--- config.mk ---
export PLATFORM = ihp-sg13g2
export DESIGN_NAME = dl_pipe_adder_flat
export DESIGN_NICKNAME = d
export VERILOG_FILES = /design/src/rtl/dl_adder_pkg.sv /design/src/rtl/dl_pipe_adder_if.sv /design/src/rtl/dl_pipe_adder_stage.sv /design/src/rtl/dl_pipe_adder.sv /design/src/flat_wrapper.sv
export SDC_FILE = /design/constraint.sdc
export NUM_CORES = 1
export LEC_CHECK = 0
export ABC_AREA = 1
export ABC_CLOCK_PERIOD_IN_PS = 1900
export BUFFER_PORTS_ARGS = -buffer_cell sg13g2_buf_2
export CAP_MARGIN = 0
export CORE_UTILIZATION = 58
export CTS_CLUSTER_SIZE = 6
export DETAILED_ROUTE_END_ITERATION = 16
export GPL_ROUTABILITY_DRIVEN = 1
export PLACE_DENSITY = 0.82
export SYNTH_ARGS = -nofsm -noshare
export SYNTH_HDL_FRONTEND = slang
export SYNTH_SLANG_ARGS = --single-unit
export TNS_END_PERCENT = 1
--- constraint.sdc ---
create_clock -name clk -period 1.9 [get_ports clk]
set_input_delay 0 -clock clk [delete_from_list [all_inputs] [get_ports clk]]
set_output_delay 0 -clock clk [all_outputs]
set_load 0.02 [all_outputs]
--- src/rtl/dl_adder_pkg.sv ---
// dl_adder_pkg: shared helpers for the dl adder family.
// Chunk sizing, configuration legality and the signed overflow test.
package dl_adder_pkg;

    localparam int DL_DEF_BITS   = 32;
    localparam int DL_DEF_STAGES = 4;

    function automatic int dl_chunk_w(input int num_bits,
                                      input int num_stages);
        return (num_stages > 0) ? num_bits / num_stages : num_bits;
    endfunction

    function automatic bit dl_cfg_ok(input int num_bits,
                                     input int num_stages);
        if (num_stages < 1 || num_stages > num_bits)
            return 1'b0;
        return (num_bits % num_stages) == 0;
    endfunction

    // Same-sign operands producing an opposite-sign result.
    function automatic logic dl_ovf(input logic a_msb,
                                    input logic b_msb,
                                    input logic s_msb);
        return (a_msb == b_msb) && (s_msb != a_msb);
    endfunction

endpackage

--- src/rtl/dl_pipe_adder_if.sv ---
// dl_pipe_adder_if: operand and result handshakes of the pipelined adder.
// master drives operands and out_ready; slave is the adder.
interface dl_pipe_adder_if
    import dl_adder_pkg::*;
#(
    parameter int NUM_BITS = DL_DEF_BITS
);
    logic                in_valid;
    logic                in_ready;
    logic [NUM_BITS-1:0] a;
    logic [NUM_BITS-1:0] b;
    logic                cin;
    logic                sub;
    logic                out_valid;
    logic                out_ready;
    logic [NUM_BITS-1:0] sum;
    logic                cout;
    logic                ovf;

    modport master (
        output in_valid, a, b, cin, sub, out_ready,
        input  in_ready, out_valid, sum, cout, ovf
    );

    modport slave (
        input  in_valid, a, b, cin, sub, out_ready,
        output in_ready, out_valid, sum, cout, ovf
    );
endinterface

--- src/rtl/dl_pipe_adder_stage.sv ---
// dl_pipe_adder_stage: one CW-bit chunk of the carry chain plus its
// pipeline register and stall logic.
module dl_pipe_adder_stage
    import dl_adder_pkg::*;
#(
    parameter int NUM_BITS = DL_DEF_BITS,
    parameter int CW       = DL_DEF_BITS / DL_DEF_STAGES,
    parameter int IDX      = 0
) (
    input  logic                clk,
    input  logic                rst,
    input  logic                up_valid,
    input  logic [NUM_BITS-1:0] up_a,
    input  logic [NUM_BITS-1:0] up_b,
    input  logic [NUM_BITS-1:0] up_s,
    input  logic                up_c,
    input  logic                up_ovf,
    input  logic                down_adv,
    output logic                adv,
    output logic                valid,
    output logic [NUM_BITS-1:0] a,
    output logic [NUM_BITS-1:0] b,
    output logic [NUM_BITS-1:0] s,
    output logic                c,
    output logic                ovf
);
    localparam int LO   = IDX * CW;
    localparam bit LAST = ((IDX + 1) * CW) == NUM_BITS;

    logic [CW:0]         part;
    logic [NUM_BITS-1:0] s_next;
    logic                ovf_next;

    assign part = {1'b0, up_a[LO +: CW]}
                + {1'b0, up_b[LO +: CW]}
                + {{CW{1'b0}}, up_c};

    always_comb begin
        s_next          = up_s;
        s_next[LO +: CW] = part[CW-1:0];
    end

    // Only the top chunk sees the sum MSB; lower stages pass zero along.
    assign ovf_next = LAST ? dl_ovf(up_a[NUM_BITS-1],
                                    up_b[NUM_BITS-1],
                                    part[CW-1])
                           : up_ovf;

    assign adv = !valid || down_adv;

    always_ff @(posedge clk) begin
        if (rst) begin
            valid <= 1'b0;
            a     <= '0;
            b     <= '0;
            s     <= '0;
            c     <= 1'b0;
            ovf   <= 1'b0;
        end else if (adv) begin
            valid <= up_valid;
            if (up_valid) begin
                a   <= up_a;
                b   <= up_b;
                s   <= s_next;
                c   <= part[CW];
                ovf <= ovf_next;
            end
        end
    end
endmodule

--- src/rtl/dl_pipe_adder.sv ---
// dl_pipe_adder: add/subtract with the carry chain split over
// NUM_STAGES registered chunks and a valid/ready handshake.
module dl_pipe_adder
    import dl_adder_pkg::*;
#(
    parameter int NUM_BITS   = DL_DEF_BITS,
    parameter int NUM_STAGES = DL_DEF_STAGES
) (
    input logic            clk,
    input logic            rst,
    dl_pipe_adder_if.slave bus
);
    localparam int CW = dl_chunk_w(NUM_BITS, NUM_STAGES);

    if (!dl_cfg_ok(NUM_BITS, NUM_STAGES)) begin : g_bad_cfg
        $error("dl_pipe_adder: NUM_STAGES must divide NUM_BITS");
    end

    logic                valid_p [0:NUM_STAGES];
    logic                adv_p   [0:NUM_STAGES];
    logic [NUM_BITS-1:0] a_p     [0:NUM_STAGES];
    logic [NUM_BITS-1:0] b_p     [0:NUM_STAGES];
    logic [NUM_BITS-1:0] s_p     [0:NUM_STAGES];
    logic                c_p     [0:NUM_STAGES];
    logic                ovf_p   [0:NUM_STAGES];
    logic                unused_tail;

    // Subtraction is a + ~b + 1; cin is ignored then.
    assign valid_p[0] = bus.in_valid;
    assign a_p[0]     = bus.a;
    assign b_p[0]     = bus.sub ? ~bus.b : bus.b;
    assign s_p[0]     = '0;
    assign c_p[0]     = bus.sub | bus.cin;
    assign ovf_p[0]   = 1'b0;

    assign adv_p[NUM_STAGES] = bus.out_ready;

    for (genvar k = 0; k < NUM_STAGES; k++) begin : g_stage
        dl_pipe_adder_stage #(
            .NUM_BITS (NUM_BITS),
            .CW       (CW),
            .IDX      (k)
        ) u_stage (
            .clk      (clk),
            .rst      (rst),
            .up_valid (valid_p[k]),
            .up_a     (a_p[k]),
            .up_b     (b_p[k]),
            .up_s     (s_p[k]),
            .up_c     (c_p[k]),
            .up_ovf   (ovf_p[k]),
            .down_adv (adv_p[k+1]),
            .adv      (adv_p[k]),
            .valid    (valid_p[k+1]),
            .a        (a_p[k+1]),
            .b        (b_p[k+1]),
            .s        (s_p[k+1]),
            .c        (c_p[k+1]),
            .ovf      (ovf_p[k+1])
        );
    end

    assign bus.in_ready  = adv_p[0] | rst;
    assign bus.out_valid = valid_p[NUM_STAGES];
    assign bus.sum       = s_p[NUM_STAGES];
    assign bus.cout      = c_p[NUM_STAGES];
    assign bus.ovf       = ovf_p[NUM_STAGES];

    // Operand copies leaving the last stage have no consumer.
    assign unused_tail = ^{a_p[NUM_STAGES], b_p[NUM_STAGES]};
endmodule
--- src/flat_wrapper.sv ---
// flat-port wrapper written by rule: the top's interface ports become plain ports
module dl_pipe_adder_flat import dl_adder_pkg::*;
#(
    parameter int NUM_BITS   = DL_DEF_BITS,
    parameter int NUM_STAGES = DL_DEF_STAGES
)
  (clk, rst, bus_in_valid, bus_a, bus_b, bus_cin, bus_sub, bus_out_ready, bus_in_ready, bus_out_valid, bus_sum, bus_cout, bus_ovf);
  dl_pipe_adder_if #(.NUM_BITS(NUM_BITS)) bus_i ();
  input logic clk;
  input logic rst;
  input wire logic [$bits(bus_i.in_valid)-1:0] bus_in_valid;
  input wire logic [$bits(bus_i.a)-1:0] bus_a;
  input wire logic [$bits(bus_i.b)-1:0] bus_b;
  input wire logic [$bits(bus_i.cin)-1:0] bus_cin;
  input wire logic [$bits(bus_i.sub)-1:0] bus_sub;
  input wire logic [$bits(bus_i.out_ready)-1:0] bus_out_ready;
  output wire logic [$bits(bus_i.in_ready)-1:0] bus_in_ready;
  output wire logic [$bits(bus_i.out_valid)-1:0] bus_out_valid;
  output wire logic [$bits(bus_i.sum)-1:0] bus_sum;
  output wire logic [$bits(bus_i.cout)-1:0] bus_cout;
  output wire logic [$bits(bus_i.ovf)-1:0] bus_ovf;
  assign bus_i.in_valid = bus_in_valid;
  assign bus_i.a = bus_a;
  assign bus_i.b = bus_b;
  assign bus_i.cin = bus_cin;
  assign bus_i.sub = bus_sub;
  assign bus_i.out_ready = bus_out_ready;
  assign bus_in_ready = bus_i.in_ready;
  assign bus_out_valid = bus_i.out_valid;
  assign bus_sum = bus_i.sum;
  assign bus_cout = bus_i.cout;
  assign bus_ovf = bus_i.ovf;
  dl_pipe_adder #(.NUM_BITS(NUM_BITS), .NUM_STAGES(NUM_STAGES)) u_core (.clk(clk), .rst(rst), .bus(bus_i));
endmodule
==> impl_metrics.py, run 1 <==
metrics = {
    "setup_path": {
        "critPathMaxFanout": 8,
        "cp.required_ns": 2.15,
        "rr_endpoint": "u_core.g_stage[0].u_stage.c",
        "r2r_start": "u_core.g_stage[3].u_stage.valid",
        "r2r_slack_ns": 0.24,
        "critPathLaunchType": "flip-flop",
        "critPathArrivalTime_ns": 1.91,
        "r2r_cells": 11,
        "end_kind": "flip-flop",
        "critPathKind": "flip-flop to flip-flop",
    },
    "floorplanning": {
        "die-area_um2": 39900,
        "start_util_pct": 59.0,
        "die-width_um": 200,
        "nWellTaps": 0,
        "die_h_um": 200,
        "core_um2": 26700,
        "num_rows": 43,
        "ioPinCount": 106,
    },
    "sta": {
        "min_period_over_period_pct": 87.3,
        "rsz0062_at_grt": "false",
        "final.min_clock_period_ns": 1.66,
        "setup_slack_ns": 0.241,
        "drv_fanout": 1,
        "finalSetupViolations": 0,
        "setup_tns_ns": 0,
        "hold_violations": 0,
        "skew_ns": 0.00657,
        "maxSlewViolCount": 0,
        "fmax_mhz": 603,
        "slew_headroom_pct": 87.2,
        "worst_pin_slew_ns": 0.322,
    },
    "power_and_ir_drop": {
        "ir_worst_vdd_uv": 4500,
        "powerDensity_nw_per_um2": 485,
        "power.total_mw": 10.1,
        "leakage_nw": 523,
    },
    "place": {
        "port_buffers": 105,
        "place.gp.congestion": 0.544,
        "pre_cts_ws_ns": 0.354,
        "dp_hpwl_mm": 20.3,
    },
    "yosys": {
        "synth_area_um2": 15700,
        "ys_seq_area_share_pct": 57.6,
        "synth-seq-cells": 185,
        "synthDistinctLibCells": 20,
        "ys_warn_count": 1,
        "synth_cells": 926,
        "syn_area_per_cell_um2": 17.0,
    },
    "clock_tree": {
        "numClockSinks": 185,
        "cts_max_level": 5,
        "cts_setup_buffers": 0,
        "cts_buffers": 49,
        "clk_latency_ns": 0.37,
        "clkTransAtPathRegs_ns": 0.03,
        "clock-root-buffer": "buf_8",
        "cts_tree": "done",
        "ctsLongestPathBuffers": 3,
    },
    "layout": {
        "antenna_cells": 0,
        "multi_input_area_um2": 5570,
        "seq_area_um2": 9060,
        "layout_common_cells": "a21oi_1, o21ai_1, dfrbpq_1, tiehi, inv_1",
        "layout_commonest_cell": "a21oi_1",
        "syn2layout_area_growth_pct": 32.6,
        "drive_gt1_share_pct": 13.9,
        "nNetsFinal": 1439,
        "n_fill_cell": 1036,
    },
    "grt": {
        "grt_antenna_before_repair": 0,
        "grt_max_degree": 17,
        "overflow": 0,
        "grt_pass1_wl_mm": 46.1,
        "grt_pass1_vias": 7442,
        "grt_use_total_pct": 9.84,
    },
    "route": {
        "drc": 0,
        "viasPerCell": 5.17,
        "routed_wl_mm": 28.9,
        "drtAntennaViolNets": 0,
        "firstDrtPassIters": 5,
        "drt-initial-drc-count": 297,
        "wl_per_cell_um": 21.1,
        "vias": 7104,
    },
    "worst_hold_path": {
        "min_path_cells": 4,
        "holdPathEnd": "u_core.g_stage[0].u_stage.s[0]",
        "min-delay-start": "bus_in_valid",
        "worstHoldPathType": "input pin to flip-flop",
    },
    "flow_run": {
        "maxCapViolations": 0,
    },
    "outcome": {
        "outcome": "finished with violations",
        "violations": "max-fanout violations",
    },
}
## where the power goes
part           switching, mW  internal [mW]
Clock                   1.20           2.51
Sequential            0.0803           5.55
Combinational          0.432          0.346
Total                   1.71           8.40
## sequential cells by signal, indices dropped and copies added, names as in the netlist
signal                        cells
u_core.g_stage.u_stage.s         80
u_core.g_stage.u_stage.b         48
u_core.g_stage.u_stage.c          4
u_core.g_stage.u_stage.a         48
u_core.g_stage.u_stage.ovf        1
u_core.g_stage.u_stage.valid      4
## final cells by class
cell class                 count  area share, %
sequential                   185           43.4
inverter                     113           2.96
clock inverter                 7          0.183
multi-input combinational    565           26.7
timing repair buffer         270           13.1
clock buffer                  49           7.21
tie                          185           6.43
## cell families after synthesis
logic type	Yosys count	synth area share, %
AOI/OAI and AO/OA	373	21.6
and+or+nand+nor	101	5.41
DFF	185	57.6
xor gates and xnor gates	91	8.39
buffers and inverters	175	7.00
other	1	0.0461
## per-stage QoR
step	utilization, %	instance area [µm²]	cells	hold WS, ns
after detailed placement	68.5	18300	1254	0.197
after floorplan	-	17100	1110	0.111
final	78.2	20900	1374	0.0236
after global routing	78.2	20900	1374	0.0379
after global placement	68.5	18300	1254	0.201
after CTS	78.2	20900	1374	0.00787
## metal layers
metal	global-route usage (%)	wire, µm	up-vias
Metal3	15.4	12300	98
Metal5	0	0	-
Metal4	0.100	520	0
Metal2	24.8	16100	3093
Metal1	-	-	3913
## cell usage after synthesis
| cell | n | area share (%) |
|---|---|---|
| nand2b_1 | 1 | 0.058 |
| or2_1 | 1 | 0.058 |
| tiehi | 1 | 0.046 |
| inv_1 | 111 | 3.8 |
| nor2_2 | 1 | 0.069 |
| nor2b_1 | 1 | 0.058 |
| buf_2 | 9 | 0.52 |
| buf_1 | 52 | 2.4 |
| nand2_2 | 27 | 1.9 |
| a21oi_2 | 2 | 0.18 |
| nand2_1 | 55 | 2.5 |
| o21ai_1 | 185 | 11 |
| nand3_1 | 6 | 0.35 |
| buf_8 | 1 | 0.15 |
| dfrbpq_1 | 185 | 58 |
| inv_2 | 2 | 0.092 |
| a21oi_1 | 186 | 11 |
| nor2_1 | 9 | 0.42 |
| xor2_1 | 58 | 5.3 |
| xnor2_1 | 33 | 3.0 |
## how the worst max path moves through the flow
stage	startpoint	endpoint	slack, ns	depth (start not counted)
after floorplan	u_core.g_stage[0].u_stage.b[8]	u_core.g_stage[1].u_stage.s[15]	0.57	17
after global placement	u_core.g_stage[3].u_stage.valid	u_core.g_stage[0].u_stage.b[17]	0.42	10
after detailed placement	u_core.g_stage[3].u_stage.valid	u_core.g_stage[0].u_stage.b[18]	0.35	10
after CTS	u_core.g_stage[3].u_stage.valid	u_core.g_stage[0].u_stage.c	0.15	11
after global routing	u_core.g_stage[3].u_stage.valid	u_core.g_stage[0].u_stage.c	0.07	11
final	u_core.g_stage[3].u_stage.valid	u_core.g_stage[0].u_stage.c	0.24	11
## timing repair
action                                 CTS  global route
gates resized for setup                  0             1
hold buffers                            64             0
setup endpoints to repair                0             1
endpoints found under the hold margin   62             0
## critical path, stage by stage (launching register included)
cell,delay (ns)
dfrbpq_1,0.18
nand2b_1,0.09
nor2_1,0.09
inv_1,0.06
nor2_1,0.12
nand2_1,0.11
nand2_2,0.13
inv_2,0.09
buf_1,0.12
o21ai_1,0.10
a21oi_1,0.05
dlygate4sd3_1,0.39
(Power assumes the default switching activity.)
==> run 2: changes to the inputs <==
--- a/config.mk
+++ b/config.mk
@@ -13,6 +13,7 @@
 export CTS_CLUSTER_SIZE = 6
 export DETAILED_ROUTE_END_ITERATION = 16
 export GPL_ROUTABILITY_DRIVEN = 1
+export HOLD_SLACK_MARGIN = 0.15
 export PLACE_DENSITY = 0.82
 export SYNTH_ARGS = -nofsm -noshare
 export SYNTH_HDL_FRONTEND = slang
==> run 2 against run 1 <==
Net effect:
- the run still ends with max-fanout violations unresolved
- sequential cell count did not move
- sequential power about the same
- largest power group unchanged
- worst setup slack lost 0.12 ns
- critical endpoint is now u_core.g_stage[0].u_stage.s[1]
- highest routed layer is now Metal5
- register-to-register slack got worse by 0.06 ns
- clock skew rose by 0.0078 ns
- core utilization is 1.2 points higher
- global-route usage grew 0.69 points
- via count is 5.6% higher
- final cell count rose by 1.4%
==> impl_metrics.py, run 2 (same netlist as run 1, synthesis figures left out) <==
metrics = {
    "outcome": {
        "outcome": "finished with violations",
        "violations": "max-fanout violations",
    },
    "floorplanning": {
        "nWellTaps": 0,
        "die-width_um": 200,
        "die_h_um": 200,
        "num_rows": 43,
        "start_util_pct": 59.0,
        "core_um2": 26700,
        "die-area_um2": 39900,
        "ioPinCount": 106,
    },
    "grt": {
        "grt_max_degree": 17,
        "grt_pass1_wl_mm": 49.0,
        "grt_pass1_vias": 7611,
        "grt_antenna_before_repair": 0,
        "overflow": 0,
        "grt_use_total_pct": 10.5,
    },
    "clock_tree": {
        "clkTransAtPathRegs_ns": 0.03,
        "clock-root-buffer": "buf_8",
        "numClockSinks": 185,
        "cts_max_level": 5,
        "cts_tree": "done",
        "ctsLongestPathBuffers": 3,
        "clk_latency_ns": 0.38,
        "cts_buffers": 49,
    },
    "setup_path": {
        "cp.depth": 9,
        "critPathLaunchType": "input pin",
        "cp.required_ns": 2.15,
        "critPathKind": "input pin to flip-flop",
        "critPathMaxFanout": 2,
        "r2r_cells": 11,
        "cp_num_buf_inv": 5,
        "slowest_delay_ns": 0.41,
        "end_kind": "flip-flop",
        "critPathArrivalTime_ns": 2.03,
        "critPathTopFamily": "buffers and inverters",
        "cp_common_cell": "dlygate4sd3_1",
        "cp_cell_sequence": "dlygate4sd3_1 -> buf_2 -> or2_1 -> a21oi_2 -> dlygate4sd3_1 -> xnor2_1 -> dlygate4sd3_1 -> a21oi_1 -> dlygate4sd3_1",
        "slowest_stage": "dlygate4sd3_1",
    },
    "route": {
        "drt-initial-drc-count": 343,
        "viasPerCell": 5.38,
        "firstDrtPassIters": 5,
        "wl_per_cell_um": 22.4,
        "routed_wl_mm": 31.2,
        "drtAntennaViolNets": 0,
        "vias": 7499,
        "drc": 0,
    },
    "sta": {
        "slew_headroom_pct": 87.0,
        "setup_slack_ns": 0.124,
        "min_period_over_period_pct": 93.5,
        "worst_pin_slew_ns": 0.325,
        "rsz0062_at_grt": "false",
        "skew_ns": 0.0143,
        "holdWs_ns": 0.208,
        "drv_fanout": 1,
        "maxSlewViolCount": 0,
        "finalSetupViolations": 0,
        "fmax_mhz": 563,
        "hold_violations": 0,
        "setup_tns_ns": 0,
        "final.min_clock_period_ns": 1.78,
    },
    "layout": {
        "drive_gt1_share_pct": 14.0,
        "layout_common_cells": "a21oi_1, o21ai_1, dfrbpq_1, tiehi, inv_1",
        "postLayoutCoreUtil_pct": 79.4,
        "nNetsFinal": 1458,
        "postLayoutCellArea_um2": 21200,
        "layout_commonest_cell": "a21oi_1",
        "largest_reg_flops": 80,
        "layout.cells.non_filler": 1393,
        "antenna_cells": 0,
        "reg_top3": "u_core.g_stage.u_stage.s x80, u_core.g_stage.u_stage.a x48, u_core.g_stage.u_stage.b x48",
        "top_register": "u_core.g_stage.u_stage.s",
        "syn2layout_area_growth_pct": 34.6,
        "n_fill_cell": 994,
    },
    "power_and_ir_drop": {
        "leakage_nw": 514,
        "powerDensity_nw_per_um2": 483,
        "power.total_mw": 10.2,
        "ir_worst_vdd_uv": 4880,
    },
    "flow_run": {
        "maxCapViolations": 0,
    },
    "place": {
        "dp_hpwl_mm": 20.3,
        "place.gp.congestion": 0.544,
        "placed_cells": 1254,
        "port_buffers": 105,
        "place_area_um2": 18300,
        "pre_cts_ws_ns": 0.354,
    },
    "worst_hold_path": {
        "min_path_cells": 5,
        "worstHoldPathType": "input pin to flip-flop",
    },
}
-- run 2: final cells by class --
type	count	area, µm²	area share (%)
clock inverters	7	38.1	0.180
tie cells	185	1340	6.34
multi-input cells	565	5580	26.3
flip-flops and latches	185	9060	42.8
clock buffers	49	1500	7.10
inverters	113	619	2.92
repair buffers	289	3040	14.3
-- run 2: what timing repair did --
item	4_1_cts	5_1_grt
setup endpoints to repair	0	6
hold buffers	80	1
hold endpoints to repair	75	9
gates resized for setup	0	6
setup buffers	0	2
-- run 2: where the power goes --
part / total, mW / internal (mW) / switching (mW)
Sequential: 5.63 / 5.55 / 0.0834
Combinational: 0.860 / 0.401 / 0.459
Clock: 3.73 / 2.51 / 1.22
-- run 2: final timing paths --
check | slack [ns] | from | to
worst max register to register | 0.18 | u_core.g_stage[3].u_stage.valid | u_core.g_stage[0].u_stage.b[31]
worst max-delay path | 0.12 | bus_cin | u_core.g_stage[0].u_stage.s[1]
worst min-delay path | 0.21 | bus_sub | u_core.g_stage[0].u_stage.b[15]
worst min register to register | 0.28 | u_core.g_stage[3].u_stage.s[21] | u_core.g_stage[3].u_stage.s[21]
-- run 2: per-layer routing --
layer | routed length (µm) | global-route usage [%] | vias to the layer above
Metal5 | 8 | 0 | -
Metal3 | 12800 | 15.6 | 164
Metal4 | 876 | 0.267 | 2
Metal1 | - | - | 3948
Metal2 | 17600 | 27.5 | 3385
-- run 2: tightest hold or removal path, delay by kind of cell --
family	cells	cell delay [ns]
xor gates and xnor gates	1	0.10
AOI/OAI and AO/OA	2	0.12
buffers and inverters	2	0.31
==> run 3: changes to the inputs <==
--- a/config.mk
+++ b/config.mk
@@ -9,12 +9,11 @@
 export ABC_CLOCK_PERIOD_IN_PS = 1900
 export BUFFER_PORTS_ARGS = -buffer_cell sg13g2_buf_2
 export CAP_MARGIN = 0
-export CORE_UTILIZATION = 58
+export CORE_UTILIZATION = 31
 export CTS_CLUSTER_SIZE = 6
 export DETAILED_ROUTE_END_ITERATION = 16
 export GPL_ROUTABILITY_DRIVEN = 1
 export HOLD_SLACK_MARGIN = 0.15
-export PLACE_DENSITY = 0.82
 export SYNTH_ARGS = -nofsm -noshare
 export SYNTH_HDL_FRONTEND = slang
 export SYNTH_SLANG_ARGS = --single-unit
==> run 3 against run 2 <==
Net effect:
- the run still ends with max-fanout violations unresolved
- highest routed layer is now Metal4
- sequential power hardly changed
- count of clock-buffer cells in the layout stayed put
- global-route usage is 4.9 points lower
- combinational power is 4.7% lower
- final cell count stayed put
- die area is 70% higher
- critical path depth is 2 higher
- power is 0.64% lower
- first-iteration DRC count is 22% lower
==> impl_metrics.py, run 3 (same netlist as run 1, synthesis figures left out) <==
metrics = {
    "worst_hold_path": {
        "worstHoldPathType": "input pin to flip-flop",
    },
    "grt": {
        "grt_max_degree": 17,
        "grt_use_total_pct": 5.60,
        "grt_pass1_vias": 7332,
        "overflow": 0,
        "grt_pass1_wl_mm": 44.9,
        "grt_antenna_before_repair": 0,
    },
    "setup_path": {
        "cp.required_ns": 2.15,
        "critPathArrivalTime_ns": 1.94,
        "critPathMaxFanout": 8,
        "critPathLaunchType": "flip-flop",
        "critPathKind": "flip-flop to flip-flop",
        "end_kind": "flip-flop",
    },
    "route": {
        "wl_per_cell_um": 20.7,
        "drt-initial-drc-count": 268,
        "dr_wl_metal3_mm": 13.5,
        "firstDrtPassIters": 4,
        "vias": 6964,
        "wl_metal4_um": 193,
        "routed_wl_mm": 28.8,
        "drc": 0,
        "wl_metal2_mm": 15.0,
        "top_layer_used": "Metal4",
        "viasPerCell": 5.00,
        "drtAntennaViolNets": 0,
    },
    "sta": {
        "setup_tns_ns": 0,
        "finalSetupViolations": 0,
        "fmax_mhz": 591,
        "rsz0062_at_grt": "false",
        "worst_pin_slew_ns": 0.429,
        "min_period_over_period_pct": 89.1,
        "slew_headroom_pct": 82.9,
        "drv_fanout": 1,
        "final.min_clock_period_ns": 1.69,
        "maxSlewViolCount": 0,
        "holdWs_ns": 0.196,
        "skew_ns": 0.0123,
        "hold_violations": 0,
    },
    "layout": {
        "top_register": "u_core.g_stage.u_stage.s",
        "antenna_cells": 0,
        "drive_gt1_share_pct": 14.1,
        "postLayoutCoreUtil_pct": 42.3,
        "layout_common_cells": "a21oi_1, o21ai_1, dfrbpq_1, tiehi, inv_1",
        "n_fill_cell": 3037,
        "nNetsFinal": 1458,
        "syn2layout_area_growth_pct": 34.6,
        "layout_commonest_cell": "a21oi_1",
        "reg_top3": "u_core.g_stage.u_stage.s x80, u_core.g_stage.u_stage.a x48, u_core.g_stage.u_stage.b x48",
        "largest_reg_flops": 80,
    },
    "clock_tree": {
        "cts_tree": "done",
        "clock-root-buffer": "buf_8",
        "cts_max_level": 5,
        "clkTransAtPathRegs_ns": 0.03,
        "cts_buffers": 49,
        "ctsLongestPathBuffers": 3,
        "numClockSinks": 185,
        "clk_latency_ns": 0.37,
    },
    "floorplanning": {
        "start_util_pct": 31.4,
        "core_um2": 50100,
        "ioPinCount": 106,
        "num_rows": 59,
        "die-width_um": 260,
        "die-area_um2": 67800,
        "die_h_um": 260,
        "nWellTaps": 0,
    },
    "power_and_ir_drop": {
        "p_sw_share_pct": 16.8,
        "clkPwrFrac_pct": 36.6,
        "ir_worst_vdd_uv": 6080,
        "p_int_mw": 8.45,
        "powerDensity_nw_per_um2": 479,
        "comb_power_share_pct": 8.1,
        "leakage_nw": 1940,
        "power_frac_seq_pct": 55.3,
        "p_sw_mw": 1.71,
    },
    "place": {
        "port_buffers": 105,
        "dp_hpwl_mm": 21.9,
        "place.gp.congestion": 0.495,
    },
    "outcome": {
        "outcome": "finished with violations",
        "violations": "max-fanout violations",
    },
    "flow_run": {
        "maxCapViolations": 0,
    },
}
-- run 3: cell types whose count changed in the layout (fill, tap and decap cells not counted) --
cell	change
nor2_1	+2
buf_8	+1
nor2_2	-2
buf_2	+2
buf_1	-2
dlygate4sd3_1	-1
-- run 3: area by class of cell --
type,instances,area (µm²),share of cell area (%)
Clock inverter,7,38.1,0.180
Timing Repair Buffer,289,3050,14.4
Multi-Input combinational cell,565,5570,26.3
Clock buffer,49,1500,7.10
Tie cell,185,1340,6.34
Inverter,113,619,2.92
Sequential cell,185,9060,42.8
-- run 3: routing by layer --
metal	global-route usage, %	up-vias
Metal1	-	3953
Metal3	9.57	56
Metal4	0	0
Metal2	13.2	2955
Metal5	0	-
-- run 3: repair_timing --
| item | in CTS | in global routing |
|---|---|---|
| hold endpoints to repair | 81 | 0 |
| hold buffers | 81 | 0 |
| resized for setup | 0 | 2 |
| setup buffers | 0 | 3 |
| setup endpoints to repair | 0 | 2 |
-- run 3: worst paths after layout --
path                                endpoint  cells after the start                             from  slack, ns
max              u_core.g_stage[0].u_stage.c                     11  u_core.g_stage[3].u_stage.valid       0.21
min reg2reg  u_core.g_stage[3].u_stage.s[16]                      2  u_core.g_stage[3].u_stage.s[16]       0.28
max reg2reg      u_core.g_stage[0].u_stage.c                     11  u_core.g_stage[3].u_stage.valid       0.21
min          u_core.g_stage[0].u_stage.b[15]                      5                          bus_sub       0.20
-- run 3: worst max-delay path, stage by stage (launching register included) --
cell and delay [ns]:
dfrbpq_1 0.18, nand2b_1 0.09, nor2_1 0.09, inv_1 0.06
nor2_1 0.13, nand2_1 0.12, nand2_2 0.11, buf_4 0.14
buf_2 0.13, a21oi_1 0.05, a21oi_1 0.08, dlygate4sd3_1 0.38
-- run 3: per-stage QoR --
| step | power [mW] | setup WS [ns] | cell area (µm²) | std cells |
|---|---|---|---|---|
| 6_report | 10.2 | 0.207 | 21200 | 1393 |
| 3_3_place_gp | 6.31 | 0.360 | 18300 | 1253 |
| 5_1_grt | 10.5 | 0.0453 | 21200 | 1393 |
| 2_1_floorplan | 6.11 | 0.567 | 17100 | 1110 |
| 4_1_cts | 10.2 | 0.0190 | 21200 | 1391 |
| 3_5_place_dp | 6.32 | 0.318 | 18300 | 1254 |
-- run 3: power groups by stage --
stage / logic, mW / registers [mW] / clock network, mW
6_report: 0.820 / 5.62 / 3.72
3_5_place_dp: 0.659 / 5.66 / 0
2_1_floorplan: 0.450 / 5.66 / 0
4_1_cts: 0.821 / 5.62 / 3.77
3_3_place_gp: 0.649 / 5.66 / 0
5_1_grt: 0.921 / 5.63 / 3.93
